## src/rtl/scratchmem_arb.sv

```systemverilog
// Round-robin arbiter that shares one 128-bit scratchpad port among NREQ requesters.
// Each held request becomes one single-cycle memory strobe, then the arbiter waits for the ack or a timeout.
module scratchmem_arb #(
  parameter int NREQ = 3,
  parameter int TMO  = 31
) (
  input  logic                  clk_i,
  input  logic                  rst_i,
  input  logic [NREQ-1:0]       r_cyc_i,
  input  logic [NREQ-1:0]       r_stb_i,
  input  logic [NREQ-1:0]       r_we_i,
  input  logic [NREQ*16-1:0]    r_sel_i,
  input  logic [NREQ*18-1:0]    r_adr_i,
  input  logic [NREQ*128-1:0]   r_dat_i,
  input  logic [NREQ*8-1:0]     r_tid_i,
  output logic [NREQ-1:0]       r_ack_o,
  output logic [NREQ-1:0]       r_err_o,
  output logic [127:0]          r_dat_o,
  output logic [7:0]            r_tid_o,
  output logic                  m_cs_o,
  output logic                  m_cyc_o,
  output logic                  m_stb_o,
  output logic                  m_we_o,
  output logic [2:0]            m_cti_o,
  output logic [15:0]           m_sel_o,
  output logic [17:0]           m_adr_o,
  output logic [127:0]          m_dat_o,
  output logic [7:0]            m_tid_o,
  input  logic                  m_ack_i,
  input  logic [127:0]          m_dat_i,
  input  logic [7:0]            m_tid_i,
  output logic [NREQ-1:0]       gnt_o
);

  localparam int IW = (NREQ > 1) ? $clog2(NREQ) : 1;
  localparam logic [7:0] TMO_LAST = 8'(TMO - 1);

  typedef enum logic [1:0] {
    S_IDLE  = 2'd0,
    S_ISSUE = 2'd1,
    S_WAIT  = 2'd2
  } state_t;

  state_t          r_state;
  logic [IW-1:0]   r_rr;
  logic [IW-1:0]   r_gidx;
  logic [NREQ-1:0] r_gnt;
  logic [NREQ-1:0] r_err;
  logic [7:0]      r_cnt;
  logic            r_mstb;
  logic            r_mwe;
  logic [15:0]     r_msel;
  logic [17:0]     r_madr;
  logic [127:0]    r_mdat;
  logic [7:0]      r_mtid;

  logic [NREQ-1:0] w_pend;
  logic            w_found;
  logic [IW-1:0]   w_pidx;
  logic            w_done;
  logic [15:0]     w_sel_a [NREQ];
  logic [17:0]     w_adr_a [NREQ];
  logic [127:0]    w_dat_a [NREQ];
  logic [7:0]      w_tid_a [NREQ];

  // First pending index at or above rr, wrapping; MSB of the result flags a hit.
  function automatic logic [IW:0] rr_pick(input logic [NREQ-1:0] pend, input logic [IW-1:0] rr);
    logic [IW:0] res;
    logic [IW:0] sum;
    res = '0;
    for (int k = NREQ - 1; k >= 0; k--) begin
      sum = {1'b0, rr} + (IW+1)'(k);
      if (sum >= (IW+1)'(NREQ)) sum = sum - (IW+1)'(NREQ);
      if (pend[sum[IW-1:0]]) res = {1'b1, sum[IW-1:0]};
    end
    return res;
  endfunction

  function automatic logic [IW-1:0] rr_next(input logic [IW-1:0] g);
    if (g == IW'(NREQ - 1)) return '0;
    return g + 1'b1;
  endfunction

  always_comb begin
    for (int n = 0; n < NREQ; n++) begin
      w_sel_a[n] = r_sel_i[16*n +: 16];
      w_adr_a[n] = r_adr_i[18*n +: 18];
      w_dat_a[n] = r_dat_i[128*n +: 128];
      w_tid_a[n] = r_tid_i[8*n +: 8];
    end
  end

  assign w_pend            = r_cyc_i & r_stb_i;
  assign {w_found, w_pidx} = rr_pick(w_pend, r_rr);
  // Memory acks only count while a transaction is outstanding; IDLE acks are strays.
  assign w_done            = ((r_state == S_ISSUE) || (r_state == S_WAIT)) && m_ack_i;

  always_ff @(posedge clk_i) begin
    if (rst_i) begin
      r_state <= S_IDLE;
      r_rr    <= '0;
      r_gidx  <= '0;
      r_gnt   <= '0;
      r_err   <= '0;
      r_cnt   <= '0;
      r_mstb  <= 1'b0;
      r_mwe   <= 1'b0;
      r_msel  <= '0;
      r_madr  <= '0;
      r_mdat  <= '0;
      r_mtid  <= '0;
    end else begin
      r_err  <= '0;
      r_mstb <= 1'b0;
      case (r_state)
        S_IDLE: begin
          if (w_found) begin
            r_gidx  <= w_pidx;
            r_gnt   <= NREQ'(1) << w_pidx;
            r_mwe   <= r_we_i[w_pidx];
            r_msel  <= w_sel_a[w_pidx];
            r_madr  <= w_adr_a[w_pidx];
            r_mdat  <= w_dat_a[w_pidx];
            r_mtid  <= w_tid_a[w_pidx];
            r_mstb  <= 1'b1;
            r_state <= S_ISSUE;
          end
        end
        S_ISSUE: begin
          r_cnt <= '0;
          if (m_ack_i) begin
            r_gnt   <= '0;
            r_rr    <= rr_next(r_gidx);
            r_state <= S_IDLE;
          end else begin
            r_state <= S_WAIT;
          end
        end
        S_WAIT: begin
          if (m_ack_i) begin
            r_gnt   <= '0;
            r_rr    <= rr_next(r_gidx);
            r_state <= S_IDLE;
          end else begin
            r_cnt <= r_cnt + 1'b1;
            // WAIT lasts TMO cycles; the error pulse lands as the count reaches TMO.
            if (r_cnt == TMO_LAST) begin
              r_err   <= r_gnt;
              r_gnt   <= '0;
              r_rr    <= rr_next(r_gidx);
              r_state <= S_IDLE;
            end
          end
        end
        default: r_state <= S_IDLE;
      endcase
    end
  end

  assign r_ack_o = w_done ? r_gnt : '0;
  assign r_err_o = r_err;
  assign r_dat_o = w_done ? m_dat_i : '0;
  assign r_tid_o = w_done ? m_tid_i : '0;
  assign m_cs_o  = r_mstb;
  assign m_cyc_o = r_mstb;
  assign m_stb_o = r_mstb;
  assign m_we_o  = r_mwe;
  assign m_cti_o = 3'b000;
  assign m_sel_o = r_msel;
  assign m_adr_o = r_madr;
  assign m_dat_o = r_mdat;
  assign m_tid_o = r_mtid;
  assign gnt_o   = r_gnt;

endmodule

```

## config.mk

```make
export PLATFORM = ihp-sg13g2
export DESIGN_NAME = scratchmem_arb
export DESIGN_NICKNAME = d
export VERILOG_FILES = /design/src/rtl/scratchmem_arb.sv
export SDC_FILE = /design/constraint.sdc
export NUM_CORES = 1
export LEC_CHECK = 0
export BUFFER_PORTS_ARGS = -buffer_cell sg13g2_buf_2
export CAP_MARGIN = 20
export CORE_AREA = 22 22 314 317
export CTS_CLUSTER_DIAMETER = 30
export CTS_CLUSTER_SIZE = 7
export DETAILED_ROUTE_END_ITERATION = 10
export DIE_AREA = 0 0 336 339
export PLACE_DENSITY = 0.54
export SLEW_MARGIN = 30
export SYNTH_ARGS = -nofsm -noshare
export SYNTH_HDL_FRONTEND = slang
export SYNTH_SLANG_ARGS = --single-unit
```

## constraint.sdc

```tcl
create_clock -name clk_i -period 1.1 [get_ports clk_i]
set_input_delay 0.22 -clock clk_i [delete_from_list [all_inputs] [get_ports clk_i]]
set_output_delay 0.22 -clock clk_i [all_outputs]
set_load 0.02 [all_outputs]
```

==> results of run 1 <==
[power breakdown]
| part | switching [mW] | internal, mW |
|---|---|---|
| combinational | 2.74 | 3.19 |
| sequential | 0.264 | 10.3 |
| clock | 2.73 | 6.46 |
| total | 5.74 | 20.0 |
[path summary, 6_finish.rpt]
| check | cells past startpoint | start | endpoint |
|---|---|---|---|
| max | 9 | r_state[0] | r_dat_o[82] |
| min | 3 | r_dat_i[337] | m_dat_o[81] |
| max reg2reg | 11 | r_rr[1] | m_tid_o[6] |
| min reg2reg | 2 | m_dat_o[23] | m_dat_o[23] |
[logic make-up after synthesis]
| kind of cell | count (synthesis) | share of synthesized area, % |
|---|---|---|
| AO/OA/AOI/OAI | 370 | 15.2 |
| buffers and inverters | 134 | 8.56 |
| flip-flops | 192 | 42.2 |
| multiplexers | 174 | 14.2 |
| other | 2 | 0.0651 |
| AND/OR/NAND/NOR | 558 | 19.9 |
[layout make-up]
class	instances	area (sq um)
Inverter	8	43.5
Timing Repair Buffer	1292	17700
Fill cell	4918	42500
Multi-Input combinational cell	1102	11700
Clock buffer	49	2220
Tie cell	195	1420
Sequential cell	192	9410
[tightest hold or removal path: stages]
cell and delay [ns]:
buf_2 0.06, o21ai_1 0.09, o21ai_1 0.05
[stage by stage]
step | total power, mW | area (sq um) | utilization, % | TNS [ns]
after global placement | 15.4 | 34700 | 40.8 | -89.94
after floorplan | 12.9 | 24100 | - | -3.76
after CTS | 25.5 | 40900 | 48.2 | -86.94
after detailed placement | 15.5 | 34700 | 40.9 | -97.72
after global routing | 26.6 | 42400 | 50.0 | -119.52
final | 25.7 | 42400 | 50.0 | -87.01
[flip-flops by register name, summed over array words and instances (netlist names)]
name / cells
r_state: 2
r_cnt: 8
m_tid_o: 8
gnt_o: 3
m_sel_o: 16
m_dat_o: 128
m_we_o: 1
m_adr_o: 18
r_rr: 2
m_cs_o: 1
r_err_o: 3
r_gidx: 2
[placed cells by master (no fill, tap or decap), types with 10 or more instances in the layout]
cell type / count
nor2_2: 115
a21oi_1: 10
nand2_1: 181
and2_1: 30
buf_16: 123
buf_2: 885
nor2_1: 68
dfrbpq_1: 190
o21ai_1: 347
buf_8: 222
buf_1: 80
mux2_1: 169
tiehi: 192
and2_2: 116
buf_4: 31
[routing by layer]
layer | vias up | wire length [um] | track usage (%) | part of all wire (%)
Metal3 | 335 | 56100 | 22.4 | 51
Metal1 | 7624 | - | - | -
Metal2 | 7367 | 52200 | 26.0 | 47
Metal5 | - | 552 | 0.216 | 0.50
Metal4 | 10 | 2150 | 0.140 | 1.9
[what timing repair did]
| action | 4_1_cts | 5_1_grt |
|---|---|---|
| resized for setup | 369 | 187 |
| pin swaps | 101 | 220 |
| endpoints found under the hold margin | 0 | 0 |
| setup buffers | 25 | 11 |
| setup endpoints to repair | 315 | 322 |
| gates cloned | 0 | 0 |
==> metrics, run 1 <==
status=complete, but fails checks; failing checks=max-fanout violations, negative setup slack; CTS clk-pin slew, worst paths=0.03 ns; Post-layout nets=3,498; drt first pass iters=4; gr usage total=12.1%; CORE AREA=84,900 sq um; critical path type=flop to output pin; RePlAce Congestion=0.678; Slew Limit Headroom=91.1%; most common cell in the synthesized netlist=o21ai_1; via count=15,300; pre-CTS setup slack=-0.556 ns; # Taps=0; max-fanout violation count=1; flop2flop setup slack=-0.24 ns; Row Count=77; crit-path max cell delay=0.19 ns; # diodes=0; crit path DAT=1.35 ns; Non-Filler Instances=2,838; # port buffers=976; sequential element share of the synthesized area=42.2%; TritonCTS Buffers=49; pin count of the biggest net entering global routing=17; RSZ-0062 raised after global routing=yes; CP Cell Sequence=buf_4 > nor2b_2 > or2_1 > and2_1 > buf_8 > buf_2 > buf_8 > and2_2 > buf_8; dominant cell type by area after synthesis=dfrbpq_1; most frequent cells after synthesis=347 x o21ai_1, 192 x dfrbpq_1, 184 x nand2_1; IO Count=980; Worst-Margin Slew=0.222 ns; area share of the largest cell type after synthesis=42.2%; Via density=5.40; Tmin final=1.57 ns; hold slack=0.142 ns; clk sinks=192; crit path buf inv count=5; worst skew pair latency=0.31 ns; VDD IR-drop max=16.9 mV; f_max=638 MHz; final wirelength=111 mm; clk root buf=buf_16; H-tree depth=5; initial antenna violation count=0; CP top delay family=buffers and inverters; dominant synthesized flop cell=dfrbpq_1; share of post-route cells with drive strength above 1=53.4%; die area=114,000 sq um; HPWL after detailed placement=95.3 mm; Critical Path Sink Type=output pin; Starting Density=26.3%; Avg WL per Cell=39.1 um; Final period util=143%; chip width=336 um; Worst Hold Class=primary input to flop; P&R area growth vs syn=90.2%; number of global-route vias before repair=16,400; Final WS setup=-0.468 ns; Power Dens Cells=606 nW/um^2; Iter 0 DRT Violations=851; Final Setup Violations=313; grt ovf=0; DRT antenna net count=0; crit-path max FO=8; Slowest cell on crit path=dfrbpq_2; Startpoint Class=flop; Cell variety after synth=30; Max Slew Vio Count=0; dpl cells=2,756; Worst Skew=0.00578 ns; CTS tree=built; Cell Area, Synth=22,300 sq um; required time at the worst-slack endpoint=0.88 ns; global-route wire length before repair=147 mm; Post-Syn Area per Cell=15.6 sq um; die height=339 um; Fin. Hold Viols=0; number of hold buffers added after CTS=0; dominant cells by area after synthesis=dfrbpq_1 42%, mux2_1 14%, o21ai_1 14%; clk buf depth=3; Remaining DRCs=0; Mapped Cells=1,430; YS warnings=1; Yosys reg bits=192; Most common cell on crit path=buf_8; max_cap viols=0; Leakage=3130 nW
(Power assumes the default switching activity.)
==> inputs of run 2 (changes only) <==
- RECOVER_POWER: default -> 50
==> run 2 against run 1 <==
Net effect: the flow still finishes with violations (max-fanout violations, negative setup slack); highest routed layer unchanged; largest cell class unchanged; die area unchanged; critical path depth did not move; clock skew about the same; via count up 0.77%; critical path type unchanged; critical endpoint is now r_dat_o[105].
==> metrics, run 2 (same netlist as run 1, synthesis figures left out) <==
status=complete, but fails checks; failing checks=max-fanout violations, negative setup slack; Metal4 usage=0.140%; hold slack=0.143 ns; DRT antenna net count=0; Fin. Hold Viols=0; grt ovf=0; Worst Skew=0.00556 ns; Via density=5.45; pin count of the biggest net entering global routing=17; Final Setup Violations=318; gr busiest metal=Metal2; area of the multi-input gates=11,700 sq um; Reg-to-Reg End=m_tid_o[6]; Power Dens Cells=607 nW/um^2; Comb pwr share=22.8%; max FFs per register=128; f_max=639 MHz; worst hold endpoint=m_dat_o[101]; # Taps=0; CTS clk-pin slew, worst paths=0.03 ns; Sequential Power Share=41.3%; number of hold buffers added after CTS=0; Clk pwr share=35.9%; Final period util=142%; Iter 0 DRT Violations=847; share of post-route cells with drive strength above 1=50.0%; setup TNS=-88.39 ns; pre-CTS setup slack=-0.556 ns; dpl cells=2,756; CORE AREA=84,900 sq um; GR Layer Usage Metal2=26.0%; Internal=19.9 mW; clk root buf=buf_16; Worst-Margin Slew=0.224 ns; max-fanout violation count=1; global-route wire length before repair=147 mm; Filler cells=4,957; Hold Path Stages=3; required time at the worst-slack endpoint=0.88 ns; Layout Utilization=49.8%; most common cell after layout, fill and taps aside=buf_2; CTS tree=built; Hold Crit Start=r_dat_i[357]; commonest non-fill, non-tap cells in the layout=790 x buf_2, 347 x o21ai_1, 222 x buf_8, 192 x tiehi, 190 x dfrbpq_1; Metal3 usage=22.4%; RR Startpoint=r_rr[1]; Tmin final=1.56 ns; RSZ-0062 raised after global routing=yes; drt first pass iters=4; initial antenna violation count=0; clk sinks=192; crit path DAT=1.34 ns; FF/Latch Area=9410 sq um; critical path type=flop to output pin; Worst Hold Class=primary input to flop; Leakage=3130 nW; Avg WL per Cell=39.1 um; VDD IR-drop max=16.9 mV; Slew Limit Headroom=91.1%; flop2flop setup slack=-0.25 ns; die height=339 um; Critical Path Sink Type=output pin; chip width=336 um; # port buffers=976; Worst Reg-to-Reg Cells=11; HPWL after detailed placement=95.3 mm; die area=114,000 sq um; PnR Total Power=25.7 mW; Final WS setup=-0.465 ns; P_sw=5.74 mW; TritonCTS Buffers=49; IO Count=980; Starting Density=26.3%; P&R area growth vs syn=89.5%; final wirelength=111 mm; Remaining DRCs=0; Startpoint Class=flop; crit-path max FO=8; RePlAce Congestion=0.678; worst skew pair latency=0.31 ns; number of global-route vias before repair=16,400; gr usage total=12.1%; Max Slew Vio Count=0; Net Sw Frac=22.4%; via count=15,500; H-tree depth=5; clk buf depth=3; # diodes=0; max_cap viols=0; Post-layout nets=3,498; Row Count=77; Non-Filler Instances=2,838; final instance area=42,300 sq um; placed cell areas=34,700 sq um
run 2: changes by cell type in the layout (fill, tap and decap cells not counted):
cell / delta
buf_1: +95
buf_4: -1
dlygate4sd2_1: +1
buf_2: -95
run 2: final cells by class:
| class | instances | area share [%] |
|---|---|---|
| repair buffers | 1292 | 41.4 |
| multi-input cells | 1102 | 27.7 |
| flip-flops and latches | 192 | 22.3 |
| clock buffers | 49 | 5.26 |
| tie cells | 195 | 3.35 |
| inverters | 8 | 0.103 |
run 2: how the worst max path moves through the flow:
stage,from,endpoint,slack [ns],depth (start not counted)
floorplan,r_state[0],r_dat_o[68],-0.04,8
global placement,r_cyc_i[0],m_tid_o[7],-0.48,10
detailed placement,r_cyc_i[0],m_adr_o[7],-0.56,11
CTS,r_state[0],r_dat_o[69],-0.47,9
global route,r_state[0],r_dat_o[105],-0.58,9
finish,r_state[0],r_dat_o[105],-0.46,9
run 2: power by group through the flow:
stage,combinational [mW],clock (mW),sequential (mW)
global route,6.21,9.68,10.7
floorplan,1.91,0,11.0
CTS,5.54,9.36,10.6
global placement,4.78,0,10.6
finish,5.86,9.20,10.6
detailed placement,4.79,0,10.7
run 2: routing by layer:
layer / wire length, um / up-vias
Metal5: 529 / -
Metal4: 2260 / 10
Metal1: - / 7623
Metal3: 56100 / 366
Metal2: 52000 / 7455
run 2: worst max-delay path: stages (launching register included):
cell	delay (ns)
dfrbpq_2	0.19
buf_4	0.08
nor2b_2	0.05
or2_1	0.10
and2_1	0.11
buf_8	0.11
buf_8	0.09
buf_2	0.08
and2_2	0.12
buf_8	0.08
run 2: repair_timing:
item,in CTS,in global routing
setup buffers,25,11
pin swaps,101,220
endpoints found under the setup margin,315,322
resized for setup,369,187
==> inputs of run 3 (changes only) <==
- GPL_TIMING_DRIVEN: default -> 0
==> run 3 against run 2 <==
Net effect: the run still ends with max-fanout violations, negative setup slack unresolved; first-iteration DRC count up 23%; count of clock-buffer cells in the layout unchanged; cell area up 4.8%; final cell count up 0.49%; utilization up 2.4 points.
==> metrics, run 3 (same netlist as run 1, synthesis figures left out) <==
Final WS setup=-0.657 ns; most common cell after layout, fill and taps aside=buf_2; Leakage=3080 nW; Layout Utilization=52.2%; required time at the worst-slack endpoint=0.88 ns; TritonCTS Buffers=49; dpl cells=2,708; Worst Reg-to-Reg Cells=15; number of global-route vias before repair=16,700; CTS clk-pin slew, worst paths=0.02 ns; worst skew pair latency=0.31 ns; VDD IR-drop max=19.5 mV; Startpoint Class=flop; crit-path max FO=8; Filler cells=4,759; crit path buf inv count=8; grt ovf=0; Non-Filler Instances=2,852; Most common cell on crit path=buf_16; failing checks=max-fanout violations, negative setup slack; global-route wire length before repair=161 mm; crit-path max cell delay=0.19 ns; # diodes=0; Final period util=160%; Via density=5.48; share of post-route cells with drive strength above 1=48.7%; Remaining DRCs=0; Slowest cell on crit path=dfrbpq_2; pin count of the biggest net entering global routing=17; clk root buf=buf_16; # port buffers=974; via count=15,600; Row Count=77; max FFs per register=128; Tmin final=1.76 ns; final wirelength=122 mm; RR Startpoint=r_state[0]; Worst Hold Class=primary input to flop; commonest non-fill, non-tap cells in the layout=789 x buf_2, 347 x o21ai_1, 241 x buf_8, 192 x tiehi, 189 x dfrbpq_1; clk sinks=192; initial antenna violation count=1; final instance area=44,300 sq um; P&R area growth vs syn=98.6%; Worst-Margin Slew=0.215 ns; die area=114,000 sq um; RePlAce Congestion=0.678; Avg WL per Cell=42.9 um; HPWL after detailed placement=104 mm; Reg-to-Reg End=m_dat_o[121]; clk buf depth=3; hold slack=0.0932 ns; Power Dens Cells=597 nW/um^2; H-tree depth=5; die height=339 um; status=complete, but fails checks; Critical Path Sink Type=output pin; RSZ-0062 raised after global routing=yes; CP Cell Sequence=buf_8 > buf_16 > nor2b_2 > or2_1 > and2_1 > buf_8 > buf_16 > buf_1 > buf_16 > buf_16 > and2_2 > buf_8; CTS tree=built; # Taps=0; Final Setup Violations=324; Hold Crit Start=m_ack_i; crit path DAT=1.54 ns; Max Slew Vio Count=0; max_cap viols=0; drt first pass iters=4; IO Count=980; f_max=569 MHz; Starting Density=26.3%; gr usage total=13.5%; DRT antenna net count=0; Hold Path Stages=2; chip width=336 um; worst hold endpoint=r_state[1]; Iter 0 DRT Violations=1,046; Slew Limit Headroom=91.4%; Fin. Hold Viols=0; Worst Skew=0.00476 ns; Post-layout nets=3,512; critical path type=flop to output pin; placed cell areas=33,800 sq um; max-fanout violation count=1; Worst Setup SP=r_state[1]; CORE AREA=84,900 sq um; flop2flop setup slack=-0.48 ns; CP top delay family=buffers and inverters
run 3: cell types whose count changed in the layout (fill, tap and decap cells not counted), moves of 4 or more:
cell | before | now
buf_16 | 123 | 177
nor2_2 | 115 | 21
buf_8 | 222 | 241
mux2_2 | 5 | 1
nor2_1 | 68 | 162
nand2_2 | 4 | 12
buf_4 | 30 | 17
nand2_1 | 181 | 173
buf_1 | 175 | 131
mux2_1 | 169 | 173
run 3: layer usage:
| metal | vias to the layer above | routed length [um] | track usage [%] |
|---|---|---|---|
| Metal5 | - | 325 | 0.0781 |
| Metal4 | 10 | 2950 | 0.429 |
| Metal3 | 385 | 60300 | 24.2 |
| Metal2 | 7577 | 58700 | 29.7 |
| Metal1 | 7653 | - | - |
run 3: final cells by class:
cell class              instances  area (sq um)  area share (%)
plain buffers                 108          2920            6.59
clock buffers                  49          2220            5.02
inverters                       8          56.2           0.127
multi-input cells            1102         11400            25.6
flip-flops and latches        192          9410            21.2
tie cells                     195          1420            3.19
repair buffers               1198         16900            38.2
run 3: power breakdown:
| group | internal [mW] | total (mW) | switching [mW] |
|---|---|---|---|
| clock network | 6.46 | 9.20 | 2.74 |
| logic | 3.64 | 6.63 | 2.99 |
| registers | 10.3 | 10.6 | 0.260 |
run 3: per-stage QoR:
step / total power, mW / setup WS, ns / setup TNS, ns
final: 26.4 / -0.657 / -144.96
after CTS: 26.3 / -0.670 / -135.79
after global routing: 27.3 / -0.744 / -171.29
after floorplan: 12.9 / -0.0422 / -3.76
after global placement: 15.2 / -0.579 / -98.84
after detailed placement: 15.4 / -1.69 / -312.32
run 3: worst max path at each step:
stage / to / slack [ns] / cells past startpoint
after floorplan: r_dat_o[68] / -0.04 / 8
after global placement: m_dat_o[123] / -0.58 / 8
after detailed placement: m_dat_o[126] / -1.69 / 13
after CTS: r_dat_o[75] / -0.67 / 12
after global routing: r_dat_o[18] / -0.74 / 12
final: r_dat_o[27] / -0.66 / 12
run 3: worst register-to-register path, stage by stage, from the launching register on:
cell and delay, ns:
dfrbpq_2 0.20, buf_8 0.08, buf_8 0.07, buf_8 0.07, or2_1 0.10, a21oi_2 0.10, and2_1 0.13, buf_8 0.08
buf_16 0.08, buf_16 0.08, buf_16 0.08, buf_16 0.07, buf_16 0.07, buf_16 0.09, o21ai_1 0.05, o21ai_1 0.10
run 3: timing repair:
item | in CTS | in global routing
pin swaps | 119 | 85
setup buffers | 86 | 32
endpoints found under the setup margin | 325 | 328
hold buffers | 0 | 0
gates resized for setup | 737 | 124
